## config.mk

```make
export PLATFORM = asap7
export DESIGN_NAME = multi_sel_seq
export DESIGN_NICKNAME = d
export VERILOG_FILES = /design/src/rtl/multi_sel_pkg.sv /design/src/rtl/multi_sel_shiftadd.sv /design/src/rtl/multi_sel_seq.sv
export SDC_FILE = /design/constraint.sdc
export NUM_CORES = 1
export LEC_CHECK = 0
export BUFFER_PORTS_ARGS = -buffer_cell BUFx4_ASAP7_75t_R
export CORE_MARGIN = 0.75
export CORE_UTILIZATION = 29
export CORNER = WC
export DETAILED_ROUTE_END_ITERATION = 10
export SYNTH_ARGS = -nofsm -noshare
export SYNTH_HDL_FRONTEND = slang
export SYNTH_HIERARCHICAL = 1
export SYNTH_MINIMUM_KEEP_SIZE = 0
export SYNTH_SLANG_ARGS = --single-unit
```

## constraint.sdc

```tcl
# times in ps, capacitances in fF
create_clock -name clk -period 1010 [get_ports clk]
set_clock_uncertainty 20 [all_clocks]
set_input_delay 101 -clock clk [delete_from_list [all_inputs] [get_ports clk]]
set_output_delay 101 -clock clk [all_outputs]
set_load 2 [all_outputs]
```

## src/rtl/multi_sel_pkg.sv

```systemverilog
// Shared types and helpers for the multi-coefficient multiply sequencer.
// Holds the state enum, the default coefficient table and the table lookup function.
package multi_sel_pkg;

    typedef enum logic [1:0] {
        IDLE = 2'd0,
        CALC = 2'd1,
        HOLD = 2'd2
    } state_t;

    // Widest packed coefficient table the lookup helper accepts.
    localparam int COEF_TBL_W = 256;

    localparam logic [15:0] DEF_COEFS = {4'd8, 4'd7, 4'd3, 4'd1};

    function automatic logic [31:0] coef_at(input logic [COEF_TBL_W-1:0] coefs,
                                            input int i, input int cw);
        logic [COEF_TBL_W-1:0] mask;
        mask = (COEF_TBL_W'(1) << cw) - COEF_TBL_W'(1);
        return 32'((coefs >> (i * cw)) & mask);
    endfunction

endpackage

```

## src/rtl/multi_sel_shiftadd.sv

```systemverilog
// Iterative shift-add multiplier: one multiplier bit per cycle, CW cycles per product.
// done/product are valid together in the final cycle; product includes that last partial.
module multi_sel_shiftadd #(
    parameter int DW = 8,
    parameter int CW = 4,
    parameter int OW = DW + CW
) (
    input  logic          clk,
    input  logic          rst,
    input  logic          start,
    input  logic [DW-1:0] operand,
    input  logic [CW-1:0] coef,
    output logic          busy,
    output logic          done,
    output logic [OW-1:0] product
);
    localparam int CNTW = $clog2(CW + 1);

    logic [OW-1:0]   acc, mcand, partial;
    logic [CW-1:0]   mplier;
    logic [CNTW-1:0] cnt;

    assign partial = mplier[0] ? mcand : '0;
    assign done    = busy & (cnt == CNTW'(1));
    assign product = acc + partial;

    always_ff @(posedge clk or posedge rst) begin
        if (rst) begin
            acc    <= '0;
            mcand  <= '0;
            mplier <= '0;
            cnt    <= '0;
            busy   <= 1'b0;
        end else if (start) begin
            acc    <= '0;
            mcand  <= OW'(operand);
            mplier <= coef;
            cnt    <= CNTW'(CW);
            busy   <= 1'b1;
        end else if (busy) begin
            acc    <= acc + partial;
            mcand  <= mcand << 1;
            mplier <= mplier >> 1;
            cnt    <= cnt - CNTW'(1);
            if (cnt == CNTW'(1))
                busy <= 1'b0;
        end
    end

endmodule

```

## src/rtl/multi_sel_seq.sv

```systemverilog
// Operand-in, NCOEF-product-out sequencer with backpressured, index/last-tagged beats.
// Define MULTI_SEL_SHIFTADD_EN to build products with the iterative shift-add unit.
module multi_sel_seq
    import multi_sel_pkg::*;
#(
    parameter int                   DW    = 8,
    parameter int                   NCOEF = 4,
    parameter int                   CW    = 4,
    parameter logic [NCOEF*CW-1:0]  COEFS = DEF_COEFS,
    parameter int                   OW    = DW + CW,
    parameter int                   IW    = $clog2(NCOEF)
) (
    input  logic          clk,
    input  logic          rst,
    input  logic          in_valid,
    input  logic [DW-1:0] in_data,
    output logic          in_ready,
    output logic          out_valid,
    output logic [OW-1:0] out_data,
    output logic [IW-1:0] out_idx,
    output logic          out_last,
    input  logic          out_ready
);
    state_t        state, state_nxt;
    logic [DW-1:0] op_q;
    logic [IW-1:0] idx_q, idx_nxt;
    logic [OW-1:0] out_data_q;
    logic          last, hs, accept;
    logic [CW-1:0] coef_tbl [NCOEF];

    for (genvar i = 0; i < NCOEF; i++) begin : g_coef
        assign coef_tbl[i] = CW'(coef_at(COEF_TBL_W'(COEFS), i, CW));
    end

    assign last    = (idx_q == IW'(NCOEF - 1));
    assign hs      = out_valid & out_ready;
    assign accept  = in_valid & in_ready;
    assign idx_nxt = last ? '0 : idx_q + IW'(1);

`ifdef MULTI_SEL_SHIFTADD_EN
    localparam state_t LOAD_ST = CALC;
    logic          start_q, sa_start, sa_busy, sa_done;
    logic [CW-1:0] sa_coef;
    logic [OW-1:0] sa_product;

    // Beat 0 starts a cycle after accept (operand must be latched first);
    // later beats start straight off the handshake.
    assign sa_start = start_q | (hs & ~last);
    assign sa_coef  = start_q ? coef_tbl[idx_q] : coef_tbl[idx_nxt];

    multi_sel_shiftadd #(.DW(DW), .CW(CW), .OW(OW)) u_shiftadd (
        .clk     (clk),
        .rst     (rst),
        .start   (sa_start),
        .operand (op_q),
        .coef    (sa_coef),
        .busy    (sa_busy),
        .done    (sa_done),
        .product (sa_product)
    );
`else
    localparam state_t LOAD_ST = HOLD;
`endif

    always_ff @(posedge clk or posedge rst) begin
        if (rst) state <= IDLE;
        else     state <= state_nxt;
    end

    always_comb begin
        state_nxt = state;
        case (state)
            IDLE: if (accept) state_nxt = LOAD_ST;
            HOLD: if (hs) begin
                if (!last)         state_nxt = LOAD_ST;
                else if (in_valid) state_nxt = LOAD_ST;
                else               state_nxt = IDLE;
            end
`ifdef MULTI_SEL_SHIFTADD_EN
            CALC: if (sa_busy && sa_done) state_nxt = HOLD;
`else
            CALC: state_nxt = IDLE;
`endif
            default: state_nxt = IDLE;
        endcase
    end

    always_comb begin
        out_valid = (state == HOLD);
        out_last  = out_valid & last;
        in_ready  = (state == IDLE) | (out_valid & out_ready & last);
    end

    always_ff @(posedge clk or posedge rst) begin
        if (rst) begin
            op_q       <= '0;
            idx_q      <= '0;
            out_data_q <= '0;
`ifdef MULTI_SEL_SHIFTADD_EN
            start_q    <= 1'b0;
`endif
        end else begin
`ifdef MULTI_SEL_SHIFTADD_EN
            start_q <= accept;
            if (accept) begin
                op_q  <= in_data;
                idx_q <= '0;
            end else if (hs && !last) begin
                idx_q <= idx_nxt;
            end
            if (state == CALC && sa_done)
                out_data_q <= sa_product;
`else
            if (accept) begin
                op_q       <= in_data;
                idx_q      <= '0;
                out_data_q <= OW'(in_data) * OW'(coef_tbl[0]);
            end else if (hs && !last) begin
                idx_q      <= idx_nxt;
                out_data_q <= OW'(op_q) * OW'(coef_tbl[idx_nxt]);
            end
`endif
        end
    end

    assign out_data = out_data_q;
    assign out_idx  = idx_q;

endmodule
```

==> metrics.md, run 1 <==
| Metric | Value |
|---|---|
| Run status | finished, final reports clean |
| Crit path max fanout | 10 |
| Netlist cell types | 34 |
| Post-synth top area share | 29.05% |
| DRC Markers | 0 |
| R2R setup slack | 138 ps |
| Crit end category | flop |
| Number of global-route vias before repair | 1921 |
| Worst-Skew Late Latency | 73 ps |
| Diode count | 0 |
| Max-cap violations | 0 |
| P&R area growth vs syn | 15.03% |
| Crit start category | flop |
| Initial DRC Count | 33 |
| Reg2reg end | out_data[10] |
| Clock root cell | BUFx2 |
| DRT Pass-1 Iters | 3 |
| Register area share after synthesis | 29.05% |
| Hold Violations, Final | 0 |
| Final setup fails | 0 |
| Clock Sinks | 22 |
| Worst path cell trace | INVx1 > AND3x1 > AO21x1 > AO22x1 > FAx1 > INVx1 > FAx1 > MAJx2 > MAJx2 > MAJx2 > MAJx2 > MAJx2 > OA22x2 > OAI21x1 |
| Slowest stage cell, crit path | DFFASRHQNx1 |
| Arr. time, crit path | 892 ps |
| Mean area per synthesized cell | 0.1248 sq um |
| Share of layout cells above drive strength 1 | 35.61% |
| Hold Path Class | primary input to flop |
| Core area | 96.58 sq um |
| Die area | 131.1 sq um |
| RSZ-0062 raised after global routing | false |
| DR WL/cell | 1.720 microns |
| Mapped Cells | 230 |
| CP endpoint | out_data[10] |
| CTS Buf Count | 3 |
| Die Width | 11.45 microns |
| Gr usage total | 5.369% |
| Top_reg_cell synth | DFFASRHQNx1 |
| CTS tree | built |
| Final wirelength | 578 microns |
| Seq cells post-synth | 22 |
| Worst path max stage delay | 147 ps |
| Worst-Margin Slew | 204.6 ps |
| Nets | 284 |
| Buffers on Ports | 27 |
| Final period utilization | 86.31% |
| Commonest non-fill, non-tap cell in the layout | INVx1 |
| Most frequent cells in the layout | INVx1 (30), AO21x1 (27), BUFx4 (27) |
| Largest net degree at the start of global routing | 23 |
| Synth top area cells | DFFASRHQNx1 (29%), AO21x1 (8.2%), OA21x2 (5.0%) |
| Setup bufs post-CTS | 0 |
| # fillers | 494 |
| Mapped Area | 28.71 sq um |
| Initial core utilization | 29.73% |
| Worst Reg2Reg Path Length in Cells | 14 |
| Crit path launch | op_q[1] |
| R2r startpoint | op_q[1] |
| Cell type with the largest total area after synthesis | DFFASRHQNx1 |
| Global route overflow | 0 |
| TNS Setup | 0 ps |
| CTS Buffer Depth | 2 |
| Multi-input gate area | 16.83 sq um |
| CTS Hold Bufs | 0 |
| Die Height | 11.45 microns |
| Yosys warns | 32 |
| Final antenna-violating net count | 0 |
| # IOs | 29 |
| Worst Path Required | 1031 ps |
| Vias per inst | 6.318 |
| Post-DP HPWL | 430.1 microns |
| Max Fclk | 1.147 GHz |
| Rows | 36 |
| Reg area | 8.340 sq um |
| Crit-path most repeated cell | MAJx2 |
| Global-route wire length before repair | 929 microns |
| Global placer's final weighted congestion | 0.5464 |
| Clock slew at reported path FFs | 62 ps |
| Count of cells resized by post-cts repair | 0 |
| CTS H-tree depth | 1 |
| Asr flop ratio synth | 100.0% |
| Fin. max-slew vios | 0 |
| Final min period | 871.8 ps |
| Total number of vias | 2123 |
| Slew HR | 36.07% |
| Critical path class | flop to flop |
-- per-layer routing --
| metal | global-route usage [%] | wire (microns) |
|---|---|---|
| M3 | 10.35 | 273 |
| M6 | 0 | 0 |
| M7 | 0 | 0 |
| M5 | 1.123 | 10 |
| M2 | 13.06 | 248 |
| M4 | 1.594 | 45 |
-- worst max-delay path, delay by kind of cell (launching register included) --
kind	cells	cell delay, ps
DFF	1	147
buffers and inverters	2	90
and+or+nand+nor	1	36
adders and majority gates	7	407
AOI/OAI and AO/OA	4	137
-- how the worst min path moves through the flow --
stage / slack [ps] / to / depth (start not counted) / from
global placement: 80 / out_data[8] / 2 / out_data[8]
CTS: 41 / out_data[0] / 2 / in_data[0]
finish: 42 / out_data[0] / 2 / in_data[0]
floorplan: 76 / out_data[10] / 2 / out_data[10]
detailed placement: 80 / out_data[10] / 2 / out_data[10]
global route: 36 / out_data[0] / 2 / in_data[0]
-- state kept, by name, indices dropped and copies added (netlist names) --
name,count
op_q,8
out_data,11
out_idx,2
state,1
-- synthesized netlist by cell type, types with 3 or more instances --
| master | count |
|---|---|
| INVx1 | 30 |
| FAx1 | 6 |
| OA21x2 | 14 |
| AO221x1 | 6 |
| OR3x1 | 13 |
| AO32x1 | 4 |
| BUFx3 | 4 |
| AND3x1 | 12 |
| OAI21x1 | 3 |
| BUFx2 | 13 |
| AND2x2 | 9 |
| DFFASRHQNx1 | 22 |
| AO21x1 | 27 |
| OA211x2 | 8 |
| XNOR2x2 | 8 |
| NOR2x1 | 11 |
| MAJx2 | 7 |
| OR2x2 | 4 |
| XOR2x2 | 5 |
| NAND2x1 | 8 |
-- final cells by class --
cell class                 count  share of cell area (%)
sequential                    22                   25.25
tap                           72                   6.358
inverter                      32                   4.503
clock buffer                   3                  0.6623
timing repair buffer          31                   9.227
multi-input combinational    153                   50.95
tie                           23                   3.046
-- cell families (layout without fill, tap and decap cells) --
| family | after synthesis | in the layout | share of synthesized area, % |
|---|---|---|---|
| compound gates | 67 | 67 | 25.44 |
| xor+xnor | 13 | 13 | 7.263 |
| other cells | 2 | 23 | 0.3047 |
| fa+ha+maj | 13 | 13 | 7.466 |
| buf+inv | 53 | 66 | 12.04 |
| flops | 22 | 22 | 29.05 |
| simple gates | 60 | 60 | 18.44 |
-- per-stage QoR --
step	hold slack (ps)	std cells	cell area (sq um)	setup WS [ps]	util, %
6_report	42.23	336	33.02	138.2	34.19
3_5_place_dp	79.88	333	32.81	150.4	33.97
4_1_cts	41.11	336	33.02	137.5	34.19
2_1_floorplan	75.73	251	29.63	175.6	-
5_1_grt	35.70	336	33.02	99.17	34.19
3_3_place_gp	79.89	333	32.81	170.4	33.97
Power of run 1 is left out: the tool's default activity adds up to more than one toggle a clock period on the data nets, which glitch-free logic cannot reach.
==> inputs of run 2 (changes only) <==
--- a/config.mk
+++ b/config.mk
@@ -5,6 +5,8 @@
 export SDC_FILE = /design/constraint.sdc
 export NUM_CORES = 1
 export LEC_CHECK = 0
+export ABC_AREA = 1
+export ABC_CLOCK_PERIOD_IN_PS = 1010
 export BUFFER_PORTS_ARGS = -buffer_cell BUFx4_ASAP7_75t_R
 export CORE_MARGIN = 0.75
 export CORE_UTILIZATION = 29
==> metrics.md, run 2 <==
| Metric | Value |
|---|---|
| Critical path buffer and inverter count | 1 (-1) |
| Core area | 100.3 sq um (+3.9%) |
| Worst path max stage delay | 163 ps (+15 ps) |
| Worst Path Required | 1032 ps (about the same) |
| NetSw | 0.09506 mW |
| Largest net degree at the start of global routing | 23 (unchanged) |
| Nets | 297 (+4.6%) |
| Post-synth top cells | INVx1 (39), NOR2x1 (24), DFFASRHQNx1 (22) |
| CTS Buffer Depth | 2 (unchanged) |
| Mean area per synthesized cell | 0.1239 sq um (-0.71%) |
| Power Dens Cells | 5754 nW/um^2 |
| Share of layout cells above drive strength 1 | 23.83% (-12 points) |
| Max Fclk | 1.244 GHz (+8.4%) |
| Hold Violations, Final | 0 (unchanged) |
| P&R area growth vs syn | 15.37% |
| Crit-path most repeated cell | AO22x1 |
| Synth top area cells | DFFASRHQNx1 (28%), AOI21x1 (7.5%), NOR2x1 (7.1%) |
| Die area | 134.2 sq um (+2.4%) |
| Dpl cells | 348 (+4.5%) |
| Post-layout util | 33.91% (-0.28 points) |
| Number of global-route vias before repair | 1955 (+1.8%) |
| Global placer's final weighted congestion | 0.5592 (+2.3%) |
| # IOs | 29 (unchanged) |
| Diode count | 0 (unchanged) |
| Worst path cell trace | INVx8 > NOR2x2 > AO22x1 > AND3x1 > NOR2x1 > FAx1 > OR2x2 > AND2x2 > AO22x1 > OA21x2 > OAI21x1 > AOI21x1 > OAI22x1 |
| Global route overflow | 0 (unchanged) |
| Mapped Area | 29.50 sq um (+2.7%) |
| Vias per inst | 5.872 (-7.1%) |
| Max VDD drop | 0.001602 V |
| Slew HR | 49.75% (+14 points) |
| Final min period | 804.0 ps (-67.72 ps) |
| Gr usage total | 5.252% (-0.12 points) |
| Hold Path Class | primary input to flop |
| Rows | 37 (+2.8%) |
| DRT Pass-1 Iters | 4 (+1) |
| Count of cells resized by post-cts repair | 0 (unchanged) |
| RSZ-0062 raised after global routing | false |
| Slowest stage cell, crit path | DFFASRHQNx1 |
| Top_reg_cell synth | DFFASRHQNx1 |
| Seq cells post-synth | 22 (unchanged) |
| Clock slew at reported path FFs | 59 ps (-4 ps) |
| Total number of vias | 2061 (-2.9%) |
| Initial DRC Count | 54 (+64%) |
| Setup bufs post-CTS | 0 (unchanged) |
| Initial core utilization | 29.40% (-0.33 points) |
| Post-synth top area share | 28.27% (-0.78 points) |
| Netlist cell types | 32 (-5.9%) |
| Clock share of power | 4.4% |
| Crit start category | flop |
| CTS tree | built |
| Logic pwr share | 74.3% |
| CTS Buf Count | 3 (unchanged) |
| Fin. max-slew vios | 0 (unchanged) |
| Arr. time, crit path | 826 ps (-67 ps) |
| Crit path max fanout | 14 (+4) |
| Buffers on Ports | 27 (unchanged) |
| Most frequent cell after synthesis | INVx1 |
| Global-route wire length before repair | 929 microns (unchanged) |
| Most frequent cells in the layout | INVx1 (39), BUFx4 (27), NOR2x1 (24) |
| Final antenna-violating net count | 0 (unchanged) |
| Worst-Margin Slew | 160.8 ps (-43.78 ps) |
| CTS Hold Bufs | 0 (unchanged) |
| Placed Instance Area | 33.81 sq um (+3.1%) |
| Final wirelength | 564 microns (-2.4%) |
| Critical path class | flop to flop |
| Hold slack | 54.48 ps (+12.25 ps) |
| Final period utilization | 79.61% (-6.7 points) |
| # fillers | 492 (-0.40%) |
| Final instance area | 34.03 sq um (+3.0%) |
| Commonest non-fill, non-tap cell in the layout | INVx1 |
| Register area share after synthesis | 28.27% (-0.78 points) |
| Layout Cells excl Fill | 351 (+4.5%) |
| Post-DP HPWL | 460.3 microns (+7.0%) |
| DRC Markers | 0 (unchanged) |
| Asr flop ratio synth | 100.0% (unchanged) |
| Clock root cell | BUFx2 |
| TNS Setup | 0 ps (unchanged) |
| Die Width | 11.59 microns (+1.2%) |
| Max reg flops | 11 (unchanged) |
| P_int | 0.1004 mW |
| Mapped Cells | 238 (+3.5%) |
| Pleak | 332.3 nW |
| Final setup fails | 0 (unchanged) |
| Family with the most delay on the worst path | simple AND/OR/NAND/NOR gates |
| Cell type with the largest total area after synthesis | DFFASRHQNx1 |
| Worst-Skew Late Latency | 71 ps (-2 ps) |
| Yosys warns | 32 (unchanged) |
| CTS H-tree depth | 1 (unchanged) |
| Max-cap violations | 0 (unchanged) |
| Sw frac | 48.55% |
| DR WL/cell | 1.607 microns (-6.6%) |
| Crit end category | flop |
| Run status | finished, final reports clean |
| Clock Sinks | 22 (unchanged) |
| Die Height | 11.59 microns (+1.2%) |
| Flop pwr share | 21.3% |
[run 2: cell count changes in the layout (fill, tap and decap cells not counted), moves of 7 or more]
cell,change
INVx1,+9
NOR2x1,+13
AOI21x1,+19
OR3x1,-13
OA21x2,-11
OAI21x1,+11
AO21x1,-10
OA211x2,-7
[run 2: worst paths after layout]
| kind | startpoint | to | cells after the start | slack, ps |
|---|---|---|---|---|
| worst max-delay path | out_idx[0] | out_data[10] | 13 | 206 |
| worst min-delay path | in_valid | state[1] | 3 | 54 |
| worst max register to register | out_idx[0] | out_data[10] | 13 | 206 |
| worst min register to register | out_data[10] | out_data[10] | 1 | 63 |
| max in group asynchronous | rst | out_data[4] | 3 | 856 |
| min in group asynchronous | rst | op_q[7] | 3 | 70 |
[run 2: cell type report]
class,count,area [sq um],share of cell area [%]
Multi-Input combinational cell,155,17.18,50.47
Sequential cell,22,8.340,24.51
Timing Repair Buffer,29,2.901,8.526
Inverter,45,2.231,6.555
Tap cell,74,2.158,6.341
Tie cell,23,1.006,2.956
Clock buffer,3,0.2187,0.6427
[run 2: power groups by stage]
| stage | sequential, mW | combinational (mW) | clock (mW) |
|---|---|---|---|
| final | 0.0417 | 0.146 | 0.00853 |
| after global routing | 0.0423 | 0.154 | 0.00942 |
| after CTS | 0.0417 | 0.147 | 0.00905 |
| after detailed placement | 0.0423 | 0.147 | 0 |
| after global placement | 0.0423 | 0.146 | 0 |
| after floorplan | 0.0383 | 0.134 | 0 |
[run 2: stage by stage]
step | power, mW | worst slack [ps]
floorplan | 0.1726 | 259.9
global placement | 0.1880 | 225.7
detailed placement | 0.1888 | 213.5
CTS | 0.1978 | 205.6
global route | 0.2054 | 173.8
finish | 0.1958 | 206.0
[run 2: cells by family after synthesis]
family                     Yosys count  synth area share (%)
xor gates and xnor gates             7                 3.806
other                                2                0.2966
adders and majority gates            7                 4.597
and+or+nand+nor                     71                 22.89
AOI/OAI and AO/OA                   70                 26.94
buffers and inverters               59                 13.20
DFF                                 22                 28.27
[run 2: tightest hold or removal path, stage by stage]
cell	delay [ps]
BUFx4	45
INVx1	18
NAND2x1	14
[run 2: routing by layer]
metal / vias to the layer above / global-route usage [%] / wire (microns)
M3: 86 / 10.57 / 274
M1: 810 / - / -
M7: - / 0 / 0
M4: 17 / 1.666 / 37
M6: 0 / 0 / 0
M5: 0 / 0.5556 / 9
M2: 1148 / 12.68 / 243
No activity file was read; power rests on OpenSTA's default activity.
==> inputs of run 3 (changes only) <==
--- a/config.mk
+++ b/config.mk
@@ -6,7 +6,7 @@
 export NUM_CORES = 1
 export LEC_CHECK = 0
 export ABC_AREA = 1
-export ABC_CLOCK_PERIOD_IN_PS = 1010
+export ABC_CLOCK_PERIOD_IN_PS = 780
 export BUFFER_PORTS_ARGS = -buffer_cell BUFx4_ASAP7_75t_R
 export CORE_MARGIN = 0.75
 export CORE_UTILIZATION = 29
==> constraint.sdc (replaced) <==
# times in ps, capacitances in fF
create_clock -name clk -period 780 [get_ports clk]
set_clock_uncertainty 20 [all_clocks]
set_input_delay 78 -clock clk [delete_from_list [all_inputs] [get_ports clk]]
set_output_delay 78 -clock clk [all_outputs]
set_load 2 [all_outputs]
==> metrics.md, run 3 (synthesized netlist as in run 2, its figures left out) <==
| Metric | Value |
|---|---|
| Crit start category | flop |
| RSZ-0062 raised after global routing | false |
| Final setup fails | 0 (unchanged) |
| Diode count | 0 (unchanged) |
| Max-cap violations | 0 (unchanged) |
| M2 Routed Length | 249 microns (+2.5%) |
| # fillers | 513 (+4.3%) |
| Max VDD drop | 0.002001 V (+25%) |
| DRC Markers | 0 (unchanged) |
| Global route overflow | 0 (unchanged) |
| Worst Path Required | 804 ps (-227 ps) |
| Die Width | 11.59 microns (unchanged) |
| Final Power | 0.2609 mW (+33%) |
| PnR worst setup slack | 31.67 ps (-174.3 ps) |
| DR WL/cell | 1.598 microns (-0.56%) |
| CTS Buffer Depth | 2 (unchanged) |
| P&R area growth vs syn | 17.35% |
| Clock slew at reported path FFs | 61 ps (+3 ps) |
| Arr. time, crit path | 773 ps (-53 ps) |
| Final wirelength | 572 microns (+1.4%) |
| Slew HR | 52.08% (+2.3 points) |
| Commonest non-fill, non-tap cell in the layout | INVx1 |
| # IOs | 29 (unchanged) |
| CTS tree | built |
| Initial core utilization | 29.40% (unchanged) |
| Buffers on Ports | 27 (unchanged) |
| Hold slack | 28.35 ps (-26.13 ps) |
| DR WL M3 | 279 microns (+1.8%) |
| TNS Setup | 0 ps (unchanged) |
| Global-route wire length before repair | 934 microns (+0.54%) |
| R2R setup slack | 32 ps (-174 ps) |
| Hold endpoint | state[1] |
| CTS Hold Bufs | 0 (unchanged) |
| Number of global-route vias before repair | 1981 (+1.3%) |
| Die area | 134.2 sq um (unchanged) |
| Hold Crit Start | in_valid |
| Max Fclk | 1.336 GHz (+7.4%) |
| Largest net degree at the start of global routing | 23 (unchanged) |
| Hold Path Cell Cnt | 3 (unchanged) |
| Pleak | 341.9 nW (+2.9%) |
| Logic pwr share | 75.9% (+1.6 points) |
| Clock share of power | 4.3% (about the same) |
| Clock Sinks | 22 (unchanged) |
| Worst-Margin Slew | 153.3 ps (-7.464 ps) |
| NetSw | 0.1253 mW (+32%) |
| Post-Place Worst Slack | 22.77 ps (-190.8 ps) |
| Core area | 100.3 sq um (unchanged) |
| Vias per inst | 5.885 (+0.23%) |
| Crit path max fanout | 8 (-6) |
| Crit end category | flop |
| Reg2reg end | out_data[10] |
| Flop pwr share | 19.8% (-1.5 points) |
| Most frequent cells in the layout | INVx1 (39), BUFx4 (27), NOR2x1 (24) |
| Final period utilization | 95.94% (+16 points) |
| Critical path class | flop to flop |
| Global placer's final weighted congestion | 0.5533 (-1.1%) |
| Share of layout cells above drive strength 1 | 25.70% (+1.9 points) |
| Power Dens Cells | 7538 nW/um^2 (+31%) |
| R2r startpoint | out_idx[0] |
| Worst-Skew Late Latency | 73 ps (+2 ps) |
| Sw frac | 48.04% (-0.51 points) |
| Post-layout util | 34.50% (+0.58 points) |
| Initial DRC Count | 19 (-65%) |
| Fin. max-slew vios | 0 (unchanged) |
| DRT Pass-1 Iters | 2 (-2) |
| Final antenna-violating net count | 0 (unchanged) |
| Rows | 37 (unchanged) |
| P_int | 0.1352 mW (+35%) |
| CTS Buf Count | 3 (unchanged) |
| Hold Violations, Final | 0 (unchanged) |
| Nets | 304 (+2.4%) |
| M4 WL | 33 microns (-11%) |
| Post-DP HPWL | 458.6 microns (-0.37%) |
| Die Height | 11.59 microns (unchanged) |
| CTS H-tree depth | 1 (unchanged) |
| Hold Path Class | primary input to flop |
| Final min period | 748.3 ps (-55.72 ps) |
| Clock root cell | BUFx2 |
| Max reg flops | 11 (unchanged) |
| Run status | finished, final reports clean |
| Worst Reg2Reg Path Length in Cells | 15 (+2) |
| Gr usage total | 5.315% (+0.064 points) |
| Total number of vias | 2107 (+2.2%) |
==> run 3: cell type report <==
cell class	instances	area (sq um)	area share (%)
Inverter	45	2.231	6.445
Clock buffer	3	0.2187	0.6318
Sequential cell	22	8.340	24.09
Timing Repair Buffer	36	3.485	10.07
Tap cell	74	2.158	6.234
Tie cell	23	1.006	2.906
Multi-Input combinational cell	155	17.18	49.62
==> run 3: how the worst max path moves through the flow <==
stage | from | endpoint
after floorplan | out_idx[0] | out_data[10]
after global placement | out_idx[1] | out_data[10]
after detailed placement | out_idx[1] | out_data[10]
after CTS | out_idx[1] | out_data[10]
after global routing | out_idx[0] | out_data[10]
final | out_idx[0] | out_data[10]
==> run 3: worst max-delay path, stage by stage (launching register included) <==
cell	delay, ps
DFFASRHQNx1	143
INVx8	31
NOR2x2	35
AO22x1	50
AND3x1	57
NOR2x1	29
FAx1	81
INVx1	35
FAx1	35
INVx1	27
NAND2x1	19
AO22x1	48
OA21x2	46
OAI21x1	22
AOI21x1	18
OAI22x1	21
==> run 3: through the flow <==
stage	instances	cell area (sq um)
final	358	34.61
after global routing	358	34.61
after CTS	357	34.47
after detailed placement	354	34.25
after global placement	354	34.25
after floorplan	259	30.41
==> run 3: repair_timing <==
action | in CTS | in global routing
endpoints found under the setup margin | 0 | 1
gates resized for setup | 0 | 0
setup buffers | 0 | 1
==> run 3: power groups by stage <==
stage / Sequential (mW) / Combinational, mW / Clock [mW]
2_1_floorplan: 0.0496 / 0.174 / 0
3_3_place_gp: 0.0543 / 0.195 / 0
3_5_place_dp: 0.0542 / 0.196 / 0
4_1_cts: 0.0534 / 0.197 / 0.0115
5_1_grt: 0.0524 / 0.209 / 0.0124
6_report: 0.0516 / 0.198 / 0.0113
==> run 3: layer usage <==
| metal | vias to the layer above | part of all wire, % | track usage (%) |
|---|---|---|---|
| M1 | 824 | - | - |
| M2 | 1181 | 44 | 12.69 |
| M3 | 86 | 49 | 10.73 |
| M4 | 16 | 5.8 | 1.547 |
| M5 | 0 | 1.7 | 0.8333 |
| M6 | 0 | 0 | 0 |
| M7 | - | 0 | 0 |
